==> src/rtl/nibble_packer.sv <==
// Packs a 4-bit nibble stream into bytes, high nibble first, and queues them in a small FIFO.
// Optional macro PACK_BIT_REVERSE_EN stores each byte bit-reversed.
module nibble_packer #(
    parameter int unsigned FIFO_DEPTH = 2
) (
    input  logic                          clk,
    input  logic                          rst_n,
    input  logic                          in_valid,
    output logic                          in_ready,
    input  logic [3:0]                    in_nibble,
    input  logic                          in_last,
    output logic                          out_valid,
    input  logic                          out_ready,
    output logic [7:0]                    out_byte,
    output logic                          out_partial,
    output logic [$clog2(FIFO_DEPTH):0]   fill_level
);

    localparam int unsigned PtrW = $clog2(FIFO_DEPTH);
    localparam int unsigned CntW = PtrW + 1;

    typedef enum logic {StEmpty, StHalf} state_e;

    state_e            state_q, state_d;
    logic [3:0]        hi_q, hi_d;
    logic              push, pop;
    logic [7:0]        asm_byte;
    logic [7:0]        store_byte;
    logic              asm_partial;

    logic [8:0]        mem_q [FIFO_DEPTH];
    logic [PtrW-1:0]   wr_ptr_q, rd_ptr_q;
    logic [CntW-1:0]   count_q;
    logic [8:0]        last_q;
    logic [8:0]        head;

    assign in_ready   = (count_q != CntW'(FIFO_DEPTH));
    assign out_valid  = (count_q != '0);
    assign pop        = out_valid && out_ready;
    assign fill_level = count_q;

    always_comb begin
        state_d     = state_q;
        hi_d        = hi_q;
        push        = 1'b0;
        asm_byte    = 8'h00;
        asm_partial = 1'b0;
        if (in_valid && in_ready) begin
            unique case (state_q)
                StEmpty: begin
                    if (in_last) begin
                        push        = 1'b1;
                        asm_byte    = {in_nibble, 4'h0};
                        asm_partial = 1'b1;
                    end else begin
                        hi_d    = in_nibble;
                        state_d = StHalf;
                    end
                end
                StHalf: begin
                    push     = 1'b1;
                    asm_byte = {hi_q, in_nibble};
                    state_d  = StEmpty;
                end
            endcase
        end
    end

`ifdef PACK_BIT_REVERSE_EN
    always_comb begin
        store_byte = 8'h00;
        for (int i = 0; i < 8; i++) begin
            store_byte[i] = asm_byte[7-i];
        end
    end
`else
    assign store_byte = asm_byte;
`endif

    always_ff @(posedge clk or negedge rst_n) begin
        if (!rst_n) begin
            state_q <= StEmpty;
            hi_q    <= 4'h0;
        end else begin
            state_q <= state_d;
            hi_q    <= hi_d;
        end
    end

    // in_ready already excludes a push into a full FIFO, so no overflow guard is needed
    always_ff @(posedge clk or negedge rst_n) begin
        if (!rst_n) begin
            for (int i = 0; i < FIFO_DEPTH; i++) begin
                mem_q[i] <= 9'h000;
            end
            wr_ptr_q <= '0;
            rd_ptr_q <= '0;
            count_q  <= '0;
            last_q   <= 9'h000;
        end else begin
            if (push) begin
                mem_q[wr_ptr_q] <= {asm_partial, store_byte};
                wr_ptr_q        <= wr_ptr_q + PtrW'(1);
            end
            if (pop) begin
                rd_ptr_q <= rd_ptr_q + PtrW'(1);
                last_q   <= mem_q[rd_ptr_q];
            end
            unique case ({push, pop})
                2'b10:   count_q <= count_q + CntW'(1);
                2'b01:   count_q <= count_q - CntW'(1);
                default: count_q <= count_q;
            endcase
        end
    end

    // Hold the most recently read entry while empty so the outputs never go undefined
    assign head        = out_valid ? mem_q[rd_ptr_q] : last_q;
    assign out_byte    = head[7:0];
    assign out_partial = head[8];

endmodule

==> config.mk <==
export PLATFORM = ihp-sg13g2
export DESIGN_NAME = nibble_packer
export DESIGN_NICKNAME = d
export VERILOG_FILES = /design/src/rtl/nibble_packer.sv
export SDC_FILE = /design/constraint.sdc
export NUM_CORES = 1
export LEC_CHECK = 0
export CAP_MARGIN = 5
export CELL_PAD_IN_SITES_DETAIL_PLACEMENT = 1
export CELL_PAD_IN_SITES_GLOBAL_PLACEMENT = 2
export CORE_MARGIN = 25
export CORE_UTILIZATION = 47
export DETAILED_ROUTE_END_ITERATION = 8
export DONT_BUFFER_PORTS = 1
export PLACE_DENSITY_LB_ADDON = 0.3
export SYNTH_ARGS = -nofsm -noshare
export SYNTH_HDL_FRONTEND = slang
export SYNTH_SLANG_ARGS = --single-unit
==> constraint.sdc <==
create_clock -name clk -period 1.5 [get_ports clk]
set_input_delay 0.15 -clock clk [delete_from_list [all_inputs] [get_ports clk]]
set_output_delay 0.15 -clock clk [all_outputs]
set_load 0.02 [all_outputs]
==> results.json <==
{
  "nets": 184,
  "final_layout_size_suffix_gt1_frac": 0.0904,
  "dp.cells": 164,
  "drt_iter0_drc": 60,
  "mostFrequentLayoutCell": "dfrbpq_1",
  "cp-start-kind": "flop",
  "avgSynthCellArea_um2": 20.2,
  "synth_cells": 164,
  "grt_overflow": 0,
  "cts_buffers": 9,
  "utilization": 0.515,
  "swShare": 0.266,
  "synth-seq-cells": 36,
  "clkSinkCount": 36,
  "synth_nets": 173,
  "cts_hold_buf": 0,
  "hold_viol": 0,
  "dr_total_vias": 1225,
  "combPwrFrac": 0.296,
  "initial_core_util": 0.500,
  "mostFrequentLayoutCells": "36 x dfrbpq_1, 35 x mux2_1, 25 x inv_1",
  "fin_total_pwr_mw": 3.51,
  "rsz0062_at_grt": "false",
  "syn_to_final_growth_pct": 2.90,
  "p_int_mw": 2.57,
  "max_freq_mhz": 731,
  "clockBufferDepth": 2,
  "postCtsSetupRepairBufs": 0,
  "wl_metal4_um": 81,
  "fin_setup_tns_ns": 0,
  "synth_top_cell_by_area": "dfrbpq_1",
  "cap_viol_max_count": 0,
  "wl_per_cell_um": 31.0,
  "via_per_inst": 6.92,
  "cts-root-buf": "buf_4",
  "drcViolationCount": 0,
  "arrival_ns": 1.22,
  "fp.dieArea_um2": 18000,
  "totalWireLength_mm": 5.50,
  "pin_count": 22,
  "synth_top_area_frac": 0.532,
  "grt_usage": 0.0450,
  "place_ws_ns": 0.306,
  "fp.dieW_um": 134,
  "n_antenna_cell": 0,
  "worst_slack_ns": 0.131,
  "p_per_area_nw_per_um2": 1030,
  "fp.dieH_um": 134,
  "fin_crit_ns": 1.37,
  "cts_max_level": 3,
  "grt_pass1_vias": 1395,
  "gp_congestion": 0.489,
  "dp_hpwl_mm": 4.19,
  "metal2_length_mm": 2.86,
  "seq_area_frac_synth": 0.532,
  "cts_resized": 0,
  "cp_cell_sequence": "nor2_2 > inv_1 > mux2_1",
  "clockPowerShare": 0.130,
  "switchingPower_mw": 0.935,
  "core-area_um2": 6630,
  "drv_fanout": 0,
  "crit_fanout": 7,
  "wl_metal3_mm": 2.55,
  "critPathKind": "flop to output pin",
  "p_leak_nw": 203,
  "cts_tree": "built",
  "vdd_ir_drop_max_mv": 13.7,
  "seqPwrFrac": 0.574,
  "nWellTaps": 0,
  "num-fill-cells": 420,
  "max_stage_delay_ns": 0.31,
  "clk_latency_ns": 0.23,
  "synthDistinctLibCells": 26,
  "ys.flop_type": "dfrbpq_1",
  "clock_skew_ns": 0.00815,
  "top_layer": "Metal4",
  "crit_path_top_delay_cell": "dfrbpq_1",
  "ys_warn_count": 1,
  "drtPass1Iterations": 4,
  "endpoint_kind": "output pin",
  "r2r_setup_slack_ns": 0.30,
  "fin_crit_sh": 0.913,
  "syn_area_um2": 3320,
  "antenna_found_initial": 0,
  "tightest_slew_ns": 0.266,
  "path_clk_slew_ns": 0.04,
  "rows": 21,
  "setup_viol": 0,
  "run_status": "finished, final reports clean",
  "crit_required_ns": 1.35,
  "fin_cells": 177,
  "portBuffers": 0,
  "grt_pass1_wl_mm": 8.83,
  "min_path_type": "input pin to async pin",
  "postRouteAntennaNets": 0,
  "slew_headroom": 0.894,
  "grt_max_degree": 37,
  "synth_area_leaders": "dfrbpq_1 53%, mux2_1 19%, a221oi_1 3.5%",
  "drv_slew": 0
}
-- metrics by stage --
step,hold slack (ns),cell area (um^2)
6_report,0.0200,3410
5_1_grt,0.00293,3410
4_1_cts,0.0306,3410
3_5_place_dp,0.269,3260
3_3_place_gp,0.266,3260
2_1_floorplan,0.247,3320
-- sequential cells by signal, summed over array words and instances (netlist names) --
register / cells
mem_q: 18
last_q: 9
hi_q: 4
fill_level: 2
rd_ptr_q: 1
state_q: 1
wr_ptr_q: 1
-- kinds of logic after synthesis --
family,count (synthesis),share of synthesized area
AO/OA/AOI/OAI,21,0.0728
AND/OR/NAND/NOR,39,0.118
flip-flops,36,0.532
multiplexers,35,0.191
buffers and inverters,31,0.0771
XOR/XNOR,2,0.00875
-- path summary, 6_finish.rpt --
check                           cells past startpoint                    end                       from
worst max-delay path                                3            out_byte[6]  fill_level[0]$_DFFE_PN0P_
max in group asynchronous                           0  mem_q[16]$_DFFE_PN0P_                      rst_n
worst max register to register                      5  mem_q[12]$_DFFE_PN0P_  fill_level[1]$_DFFE_PN0P_
worst min register to register                      2   mem_q[8]$_DFFE_PN0P_       mem_q[8]$_DFFE_PN0P_
worst min-delay path                                0   wr_ptr_q$_DFFE_PN0P_                      rst_n
min in group clk                                    2   mem_q[8]$_DFFE_PN0P_                   in_valid
-- worst max-delay path: cells and delay by family (launching register included) --
family | cells | cell delay (ns)
buf+inv | 1 | 0.25
mux | 1 | 0.28
simple gates | 1 | 0.15
flops | 1 | 0.31
-- power by group through the flow --
stage	registers [mW]	logic [mW]	clock network [mW]
floorplan	1.98	0.909	0
CTS	2.02	1.06	0.473
detailed placement	2.04	1.06	0
finish	2.01	1.04	0.457
global route	2.05	1.15	0.514
global placement	2.02	1.03	0
-- cell type report --
class / count / area, um^2 / area share
Inverter: 22 / 132 / 0.0388
Timing Repair Buffer: 9 / 67.1 / 0.0197
Multi-Input combinational cell: 97 / 1300 / 0.380
Clock buffer: 9 / 131 / 0.0383
Clock inverter: 4 / 21.8 / 0.00638
Sequential cell: 36 / 1760 / 0.517
-- cells in the mapped netlist (all sizes together) (3+ instances only) --
master / count
nand2: 9
buf: 9
nand4: 4
inv: 22
dfrbpq: 36
nand2b: 3
o21ai: 9
nor3: 7
mux2: 35
a221oi: 8
nor4: 8
-- per-layer routing --
metal   GRT usage  vias to the layer above
Metal2      0.109                      581
Metal3     0.0751                       16
Metal5          0                        -
Metal4          0                        0
Metal1          -                      628
No activity file was read; power rests on OpenSTA's default activity.
